==> config.mk <==
export PLATFORM = asap7
export DESIGN_NAME = case_map_reg
export DESIGN_NICKNAME = d
export VERILOG_FILES = /design/src/rtl/case_map_reg.sv
export SDC_FILE = /design/constraint.sdc
export NUM_CORES = 1
export LEC_CHECK = 0
export ABC_AREA = 0
export BUFFER_PORTS_ARGS = -buffer_cell BUFx2_ASAP7_75t_R
export CAP_MARGIN = 10
export CORE_MARGIN = 0.5
export CORE_UTILIZATION = 57
export CORNER = TC
export DETAILED_ROUTE_END_ITERATION = 12
export PLACE_DENSITY = 0.88
export SLEW_MARGIN = 30
export SYNTH_ARGS = -nofsm -noshare
export SYNTH_HDL_FRONTEND = slang
export SYNTH_SLANG_ARGS = --single-unit
==> constraint.sdc <==
# times in ps, capacitances in fF
create_clock -name clk -period 420 [get_ports clk]
set_clock_uncertainty 20 [all_clocks]
set_input_delay 21 -clock clk [delete_from_list [all_inputs] [get_ports clk]]
set_output_delay 21 -clock clk [all_outputs]
set_load 2 [all_outputs]
==> src/rtl/case_map_reg.sv <==
// case_map_reg: registered key->value lookup table with priority match and miss counter
module case_map_reg #(
  parameter int KEY_W = 4,
  parameter int VAL_W = 1,
  parameter int DEPTH = 4,
  parameter int MISS_MODE = 0,
  parameter logic [VAL_W-1:0] DEFAULT_VAL = '0,
  localparam int IDX_W = $clog2(DEPTH)
) (
  input  logic             clk,
  input  logic             rst,
  input  logic             cfg_we,
  input  logic [IDX_W-1:0] cfg_idx,
  input  logic [KEY_W-1:0] cfg_key,
  input  logic [VAL_W-1:0] cfg_val,
  input  logic             cfg_en,
  input  logic             in_valid,
  input  logic [KEY_W-1:0] in_key,
  output logic             out_valid,
  output logic [VAL_W-1:0] out_val,
  output logic             out_hit,
  output logic [15:0]      miss_cnt
);
  logic [DEPTH-1:0]            en;
  logic [DEPTH-1:0][KEY_W-1:0] keys;
  logic [DEPTH-1:0][VAL_W-1:0] vals;
  logic                        hit;
  logic [VAL_W-1:0]            hit_val;
  logic [VAL_W-1:0]            miss_val;
  // scan from the top so the lowest matching index is the last to assign
  always_comb begin
    hit = 1'b0;
    hit_val = '0;
    for (int i = DEPTH - 1; i >= 0; i--) begin
      if (en[i] && keys[i] == in_key) begin
        hit = 1'b1;
        hit_val = vals[i];
      end
    end
    miss_val = (MISS_MODE == 1) ? DEFAULT_VAL : out_val;
  end
  // table writes land after the lookup sampled the old contents
  always_ff @(posedge clk) begin
    if (rst) begin
      en <= '0;
      keys <= '0;
      vals <= '0;
      out_valid <= 1'b0;
      out_val <= '0;
      out_hit <= 1'b0;
      miss_cnt <= '0;
    end else begin
      for (int i = 0; i < DEPTH; i++) begin
        if (cfg_we && cfg_idx == IDX_W'(i)) begin
          en[i] <= cfg_en;
          keys[i] <= cfg_key;
          vals[i] <= cfg_val;
        end
      end
      out_valid <= in_valid;
      if (in_valid) begin
        out_hit <= hit;
        out_val <= hit ? hit_val : miss_val;
        if (!hit && miss_cnt != 16'hFFFF) miss_cnt <= miss_cnt + 16'd1;
      end
    end
  end
endmodule

==> results of run 1 <==
[cell usage after synthesis, types with 3 or more instances]
| master | instances |
|---|---|
| AND2x2 | 6 |
| AOI21x1 | 4 |
| AND4x1 | 3 |
| OR3x1 | 9 |
| AO21x1 | 9 |
| BUFx2 | 9 |
| XOR2x2 | 5 |
| XNOR2x2 | 5 |
| OA211x2 | 30 |
| INVx1 | 28 |
| OR4x1 | 8 |
| XNOR2x1 | 6 |
| AND3x1 | 9 |
| NOR2x1 | 4 |
| OA21x2 | 3 |
| DFFHQNx1 | 43 |
| NAND2x1 | 33 |
| OAI21x1 | 4 |
[sequential cells by signal (all words and copies together) (netlist names)]
signal and flops:
out_hit 1, vals 4, keys 16, out_val 1
out_valid 1, miss_cnt 16, en 4
[power breakdown]
part           internal, mW  switching [mW]
clock                0.0165          0.0406
combinational        0.0176          0.0146
sequential            0.126         0.00436
total                 0.160          0.0596
[critical path: stages (launching register included)]
cell and delay, ps:
DFFHQNx1 74, OR4x1 50, OR4x1 50, AND3x1 24, AND4x1 46, NAND3x2 35, AND3x2 32
[through the flow]
step / total power [mW] / setup WS (ps) / instances / area, µm²
after floorplan: 0.158 / 111 / 231 / 31.1
after global placement: 0.165 / 85.2 / 308 / 34.2
after detailed placement: 0.165 / 80.0 / 308 / 34.2
after CTS: 0.220 / 79.6 / 334 / 36.1
after global routing: 0.225 / 73.7 / 334 / 36.2
final: 0.220 / 79.4 / 334 / 36.2
[final cells by class]
class,count,area (µm²)
clock inverters,2,0.146
well taps,54,1.57
repair buffers,52,3.79
flip-flops and latches,43,12.5
clock buffers,6,0.437
inverters,28,1.24
multi-input cells,149,16.4
fillers,292,17.4
[cells by family after synthesis]
kind of cell / Yosys count / synth area share, %
buffers and inverters: 39 / 6.98
flip-flops: 43 / 40.3
XOR/XNOR: 16 / 8.52
AO/OA/AOI/OAI: 53 / 19.4
AND/OR/NAND/NOR: 80 / 24.8
[worst max path at each step]
| stage | to | slack, ps | cells after the start |
|---|---|---|---|
| after floorplan | miss_cnt[14] | 111 | 7 |
| after global placement | miss_cnt[14] | 85 | 6 |
| after detailed placement | miss_cnt[14] | 80 | 6 |
| after CTS | miss_cnt[14] | 80 | 6 |
| after global routing | miss_cnt[14] | 74 | 6 |
| final | miss_cnt[14] | 79 | 6 |
[per-layer routing]
metal  track usage, %  up-vias  share of wire, %
M6                  0        0                 0
M5               3.15        0               2.3
M2               20.9     1171                37
M3               21.4      115                52
M1                  -      879                 -
M7                  0        -                 0
M4               2.95       18               8.3
[repair_timing]
item                                    4_1_cts  5_1_grt
hold endpoints to repair                     29        0
hold buffers                                 18        0
endpoints found under the setup margin        0        0
==> flow_metrics.tcl, run 1 <==
set metrics [dict create \
    gp_congestion 0.533 \
    fin_util_pct 67.5 \
    wl_per_cell_um 1.59 \
    max_slew_margin_pct 63.4 \
    synth_area_leader_cell "DFFHQNx1" \
    diodes 0 \
    initial_core_util_pct 58.2 \
    hold_class "primary input to flop" \
    critPathLaunchType "flop" \
    wl_m4_um 44 \
    clockBufferDepth 2 \
    fin_crit_ps 341 \
    finalCritPeriodShare_pct 81.1 \
    area_delta_synth_final_pct 16.1 \
    rr_endpoint "miss_cnt[14]" \
    clk_pin_slew_ps 40 \
    grt_max_degree 41 \
    finalHoldViolations 0 \
    maxCapViolations 0 \
    reg2regPathDepth 6 \
    core_area_um2 53.5 \
    vias 2183 \
    cts_buffers 5 \
    netlist_area_um2 31.1 \
    grt-ovfl-total 0 \
    worstPathRequired_ps 448 \
    synthDistinctLibCells 28 \
    grt_first_pass_wirelength_um 861 \
    hold-path-cell-count 3 \
    cts_resized 0 \
    status "complete, no violations" \
    fp-row-count 27 \
    r2r_setup_slack_ps 79 \
    hold-path-endpoint "out_hit" \
    p_leak_nw 31.2 \
    synth_top_cell_area_share_pct 40.3 \
    synthTopCellsByArea "DFFHQNx1 (40%), OA211x2 (11%), NAND2x1 (9.3%), INVx1 (3.9%), XNOR2x1 (3.4%)" \
    holdWs_ps 5.61 \
    numClockSinks 43 \
    vdd_drop_max_mv 1.40 \
    cts-root-buf "BUFx2" \
    final_common_cell "BUFx2" \
    nNetsFinal 295 \
    postSynth.asyncResetShare_pct 0 \
    fmax_mhz 2940 \
    syn_nets 247 \
    end_kind "flop" \
    yosysSeqAreaShare_pct 40.3 \
    h-tree-depth 2 \
    critPathLaunch "miss_cnt[9]" \
    yosys_most_used_dff "DFFHQNx1" \
    firstDrtPassIters 4 \
    die-area_um2 70.4 \
    cts_setup_buffers 0 \
    drive_above_1_share_pct 41.4 \
    slew_viol_final 0 \
    vias_per_cell 6.54 \
    m2_length_um 196 \
    track_usage_pct 9.99 \
    setup_viol 0 \
    dieHeight_um 8.39 \
    p_per_area_nw_per_um2 6070 \
    routed_wl_um 531 \
    port_buffers 34 \
    postSynthCellCount 231 \
    clk_latency_ps 56 \
    avgSynthCellArea_um2 0.135 \
    hp-start "in_valid" \
    drtIter0Drc 42 \
    final_cell_mix "BUFx2 (58), DFFHQNx1 (43), NAND2x1 (33), OA211x2 (30), INVx1 (27)" \
    synth.yosys.warnings 1 \
    ant_nets 0 \
    fp.dieW_um 8.39 \
    drc 0 \
    cts_tree "built" \
    r2r-start "miss_cnt[9]" \
    critPathArrivalTime_ps 369 \
    wl_m3_um 278 \
    path_class "flop to flop" \
    rsz0062_at_grt "no" \
    tns_ps 0 \
    worst_pin_slew_ps 117 \
    ys_ff_latch 43 \
    first_global_vias 2001 \
    ioPinCount 35 \
    dp_hpwl_um 367 \
    crit_fanout 8 \
]
No activity file was read; power rests on OpenSTA's default activity.
==> inputs of run 2 (changes only) <==
--- a/config.mk
+++ b/config.mk
@@ -5,14 +5,14 @@
 export SDC_FILE = /design/constraint.sdc
 export NUM_CORES = 1
 export LEC_CHECK = 0
-export ABC_AREA = 0
+export ABC_AREA = 1
 export BUFFER_PORTS_ARGS = -buffer_cell BUFx2_ASAP7_75t_R
 export CAP_MARGIN = 10
 export CORE_MARGIN = 0.5
-export CORE_UTILIZATION = 57
+export CORE_UTILIZATION = 53
 export CORNER = TC
 export DETAILED_ROUTE_END_ITERATION = 12
-export PLACE_DENSITY = 0.88
+export PLACE_DENSITY = 0.85
 export SLEW_MARGIN = 30
 export SYNTH_ARGS = -nofsm -noshare
 export SYNTH_HDL_FRONTEND = slang
==> constraint.sdc (replaced) <==
# times in ps, capacitances in fF
create_clock -name clk -period 280 [get_ports clk]
set_clock_uncertainty 20 [all_clocks]
set_input_delay 14 -clock clk [delete_from_list [all_inputs] [get_ports clk]]
set_output_delay 14 -clock clk [all_outputs]
set_load 2 [all_outputs]
==> flow_metrics.tcl, run 2 <==
set metrics [dict create \
    maxCapViolations 0 \
    p_per_area_nw_per_um2 7690 \
    num-fill-cells 371 \
    clk_pin_slew_ps 44 \
    p_leak_nw 44.5 \
    initial_core_util_pct 54.7 \
    clk_latency_ps 57 \
    dp_hpwl_um 455 \
    slew_viol_final 0 \
    critPathArrivalTime_ps 301 \
    port_buffers 34 \
    drtIter0Drc 55 \
    yosys.area_share.simple_pct 26.8 \
    reg2regPathDepth 9 \
    area_delta_synth_final_pct 22.5 \
    drive_above_1_share_pct 49.7 \
    fmax_mhz 3580 \
    max_slew_margin_pct 53.2 \
    cts_tree "built" \
    ys_ff_latch 43 \
    ys_top_cells_by_count "INVx1 (49), DFFHQNx1 (43), NAND2x1 (40)" \
    finalCritPeriodShare_pct 99.8 \
    clockBufferDepth 2 \
    final_common_cell "BUFx2" \
    r2r_setup_slack_ps 0.7 \
    nNetsFinal 389 \
    wl_per_cell_um 1.46 \
    netlist_area_um2 38.8 \
    crit_fanout 5 \
    place_area_um2 43.6 \
    vdd_drop_max_mv 2.85 \
    vias 2611 \
    path_class "flop to flop" \
    firstDrtPassIters 3 \
    grt-ovfl-total 0 \
    r2r-start "keys[9]" \
    dieHeight_um 9.55 \
    fin_area_um2 47.5 \
    tns_ps 0 \
    critPathLaunchType "flop" \
    grt_max_degree 27 \
    synth_area_leader_cell "DFFHQNx1" \
    drc 0 \
    hp-start "cfg_key[1]" \
    hold-path-cell-count 5 \
    synth_most_common_cell "INVx1" \
    synthXorXnorAreaFrac_pct 12.8 \
    yosysSeqAreaShare_pct 32.3 \
    fin_crit_ps 279 \
    grt_first_pass_wirelength_um 1080 \
    ant_nets 0 \
    fp.dieW_um 9.55 \
    synthDistinctLibCells 28 \
    total_power_mw 0.365 \
    synth_comb_area_leader "simple AND/OR/NAND/NOR gates" \
    holdWs_ps 8.37 \
    finalHoldViolations 0 \
    fin_util_pct 67.0 \
    track_usage_pct 9.31 \
    synthTopCellsByArea "DFFHQNx1 (32%), XOR2x2 (12%), NAND2x1 (9.0%), OA211x2 (7.2%), AOI21x1 (5.7%)" \
    status "complete, no violations" \
    fp-row-count 31 \
    numClockSinks 43 \
    rsz0062_at_grt "yes" \
    gp_congestion 0.515 \
    worstPathRequired_ps 301 \
    end_kind "flop" \
    h-tree-depth 2 \
    setup_viol 0 \
    worst_pin_slew_ps 150 \
    yosys_most_used_dff "DFFHQNx1" \
    routed_wl_um 635 \
    synthAdderAreaFrac_pct 0 \
    vias_per_cell 5.99 \
    die-area_um2 91.3 \
    synth_top_cell_area_share_pct 32.3 \
    syn_nets 308 \
    postSynthCellCount 292 \
    core_area_um2 71.0 \
    cts-root-buf "BUFx2" \
    hold-path-endpoint "keys[9]" \
    avgSynthCellArea_um2 0.133 \
    reg.largest.list "keys (16), miss_cnt (16)" \
    cts_buffers 5 \
    rr_endpoint "miss_cnt[7]" \
    postSynth.asyncResetShare_pct 0 \
    ioPinCount 35 \
    first_global_vias 2553 \
    diodes 0 \
    hold_class "primary input to flop" \
    synth_compound_area_share_pct 18.6 \
    final_cell_mix "BUFx2 (64), INVx1 (49), DFFHQNx1 (40), NAND2x1 (35), XOR2x2 (30)" \
    synth.yosys.warnings 1 \
]
-- run 2: what timing repair did --
action / 4_1_cts / 5_1_grt
cloned: 0 / 1
hold endpoints to repair: 43 / 0
gates resized for setup: 0 / 8
hold buffers: 25 / 0
setup buffers: 6 / 5
pin swaps: 1 / 21
endpoints found under the setup margin: 11 / 16
-- run 2: worst max-delay path by stage --
| stage | slack [ps] | startpoint | cells past startpoint | endpoint |
|---|---|---|---|---|
| CTS | -0.8 | keys[5] | 9 | miss_cnt[8] |
| global placement | 8 | miss_cnt[1] | 9 | miss_cnt[7] |
| finish | 0.7 | keys[9] | 9 | miss_cnt[7] |
| detailed placement | 3 | keys[14] | 9 | miss_cnt[7] |
| global route | -8 | keys[9] | 9 | miss_cnt[2] |
| floorplan | -22 | miss_cnt[0] | 9 | miss_cnt[13] |
-- run 2: layer usage --
| metal | vias up | part of all wire (%) | track usage, % | wire [µm] |
|---|---|---|---|---|
| M7 | - | 0 | 0 | 0 |
| M6 | 0 | 0 | 0 | 0 |
| M5 | 0 | 2.0 | 2.39 | 13 |
| M4 | 17 | 5.8 | 2.30 | 37 |
| M3 | 95 | 56 | 20.3 | 355 |
| M2 | 1421 | 36 | 19.8 | 230 |
| M1 | 1078 | - | - | - |
-- run 2: per-stage QoR --
step,setup slack (ps),cells
2_1_floorplan,-22.5,292
3_3_place_gp,7.94,391
3_5_place_dp,3.46,391
4_1_cts,-0.765,430
5_1_grt,-7.84,436
6_report,0.669,436
-- run 2: cell type report --
cell class	instances	area [µm²]	area share (%)
Inverter	54	2.58	5.43
Tap cell	62	1.81	3.80
Clock inverter	2	0.175	0.368
Multi-Input combinational cell	184	22.9	48.1
Timing Repair Buffer	85	6.93	14.6
Clock buffer	6	0.569	1.20
Sequential cell	43	12.6	26.5
-- run 2: logic make-up (layout without fill, tap and decap cells) --
logic type,after synthesis,count (layout)
compound gates,62,62
xor+xnor,31,31
buf+inv,65,147
flops,43,43
simple gates,91,91
-- run 2: power by group --
part / internal [mW] / leakage, nW / switching [mW]
combinational: 0.0346 / 33.9 / 0.0356
sequential: 0.188 / 9.69 / 0.00424
clock: 0.0371 / 0.853 / 0.0655
-- run 2: critical path, cell delays in order (launching register included) --
cell,delay (ps)
DFFHQNx1,64
XOR2x2,33
NAND3x1,20
NOR2x2,19
NOR2x2,22
NAND2x2,15
NOR3x2,18
BUFx6f,27
NAND2x1,12
AOI21x1,12
==> inputs of run 3 (changes only) <==
--- a/config.mk
+++ b/config.mk
@@ -12,7 +12,8 @@
 export CORE_UTILIZATION = 53
 export CORNER = TC
 export DETAILED_ROUTE_END_ITERATION = 12
-export PLACE_DENSITY = 0.85
+export PLACE_DENSITY = 0.79
+export SKIP_LAST_GASP = 1
 export SLEW_MARGIN = 30
 export SYNTH_ARGS = -nofsm -noshare
 export SYNTH_HDL_FRONTEND = slang
==> flow_metrics.tcl, run 3 (synthesis gave the netlist of run 2 again) <==
set metrics [dict create \
    ioPinCount 35 \
    critPathLaunchType "flop" \
    wl_per_cell_um 1.37 \
    gr-max-usage-layer "M3" \
    worstPathRequired_ps 300 \
    final_common_cell "BUFx2" \
    port_buffers 34 \
    diodes 0 \
    critPathLaunch "miss_cnt[4]" \
    core_area_um2 71.0 \
    critPathArrivalTime_ps 301 \
    grt_first_pass_wirelength_um 996 \
    r2r-start "miss_cnt[4]" \
    initial_core_util_pct 54.7 \
    hold_class "primary input to flop" \
    fmax_mhz 3560 \
    dieHeight_um 9.55 \
    timing.final.ws_setup_ps -0.832 \
    area_delta_synth_final_pct 19.7 \
    cts_tree "built" \
    fin_cells 428 \
    fp-row-count 31 \
    holdWs_ps 4.13 \
    hp-start "in_valid" \
    drtIter0Drc 22 \
    die-area_um2 91.3 \
    drc 0 \
    cts_resized 0 \
    cts-root-buf "BUFx2" \
    m4_usage_pct 2.07 \
    slew_viol_final 0 \
    first_global_vias 2416 \
    regArea_um2 12.6 \
    end_kind "flop" \
    reg.largest.list "keys (16), miss_cnt (16)" \
    final_cell_mix "BUFx2 (63), INVx1 (49), NAND2x1 (40), DFFHQNx1 (40), XOR2x2 (30)" \
    vdd_drop_max_mv 2.56 \
    nNetsFinal 381 \
    firstDrtPassIters 3 \
    clockBufferDepth 2 \
    total_power_mw 0.352 \
    dp_hpwl_um 443 \
    gp_congestion 0.522 \
    routed_wl_um 588 \
    use_m3_pct 19.4 \
    rsz0062_at_grt "yes" \
    grt_max_degree 27 \
    path_class "flop to flop" \
    grt-ovfl-total 0 \
    crit_fanout 9 \
    finalHoldViolations 0 \
    setup_viol 3 \
    p_per_area_nw_per_um2 7580 \
    fin_crit_ps 281 \
    maxCapViolations 0 \
    place_inst 391 \
    multiInputGateArea_um2 22.6 \
    cts_buffers 5 \
    fin_area_um2 46.4 \
    max_slew_margin_pct 53.3 \
    violations "setup timing" \
    p_leak_nw 42.6 \
    vias_per_cell 5.83 \
    finalCritPeriodShare_pct 100 \
    clk_latency_ps 55 \
    place_area_um2 43.6 \
    track_usage_pct 8.61 \
    m2_usage_pct 17.7 \
    clk_pin_slew_ps 38 \
    ant_nets 0 \
    h-tree-depth 2 \
    num-fill-cells 387 \
    worst_pin_slew_ps 149 \
    status "finished with violations" \
    drive_above_1_share_pct 47.3 \
    fp.dieW_um 9.55 \
    numClockSinks 43 \
    vias 2497 \
]
-- run 3: changes by cell type in the layout (fill, tap and decap cells not counted), sizes merged --
cell,delta
BUF,-6
INV,-2
-- run 3: layout make-up --
| cell class | instances | area share [%] |
|---|---|---|
| clock buffers | 8 | 1.44 |
| inverters | 54 | 5.56 |
| multi-input cells | 184 | 48.6 |
| flip-flops and latches | 43 | 27.1 |
| well taps | 62 | 3.89 |
| repair buffers | 77 | 13.3 |
-- run 3: final timing paths --
check / end / cells past startpoint / slack, ps
hold reg to reg: out_hit / 2 / 45
setup / recovery: miss_cnt[10] / 9 / -0.8
setup reg to reg: miss_cnt[10] / 9 / -0.8
hold / removal: out_hit / 5 / 4
-- run 3: metal layers --
metal,share of wire [%],vias up,wire length (µm)
M4,5.3,20,31
M6,0,0,0
M3,53,83,311
M7,0,-,0
M2,40,1332,233
M5,2.0,0,12
M1,-,1062,-
-- run 3: power by group --
part | internal (mW) | total, mW | switching, mW
clock | 0.0346 | 0.0926 | 0.0580
sequential | 0.188 | 0.193 | 0.00414
combinational | 0.0330 | 0.0667 | 0.0337
-- run 3: through the flow --
step	setup TNS, ps	utilization, %	setup WS, ps
6_report	-1.46	65.4	-0.832
3_5_place_dp	0	61.4	2.79
5_1_grt	-101	65.4	-8.44
3_3_place_gp	0	61.4	5.77
2_1_floorplan	-206	-	-22.5
4_1_cts	0	65.1	0.198
-- run 3: timing repair --
item	in CTS	in global routing
setup endpoints to repair	15	16
pin swaps	1	6
hold buffers	23	0
setup buffers	3	3
endpoints found under the hold margin	43	0
-- run 3: critical path, cell delays in order (launching register included) --
cell and delay [ps]:
DFFHQNx2 83, INVx11 13, NAND3x2 26, NOR2x2 21
INVx3 11, NOR2x2 15, NOR3x2 18, BUFx6f 27
NAND2x1 13, AOI21x1 13
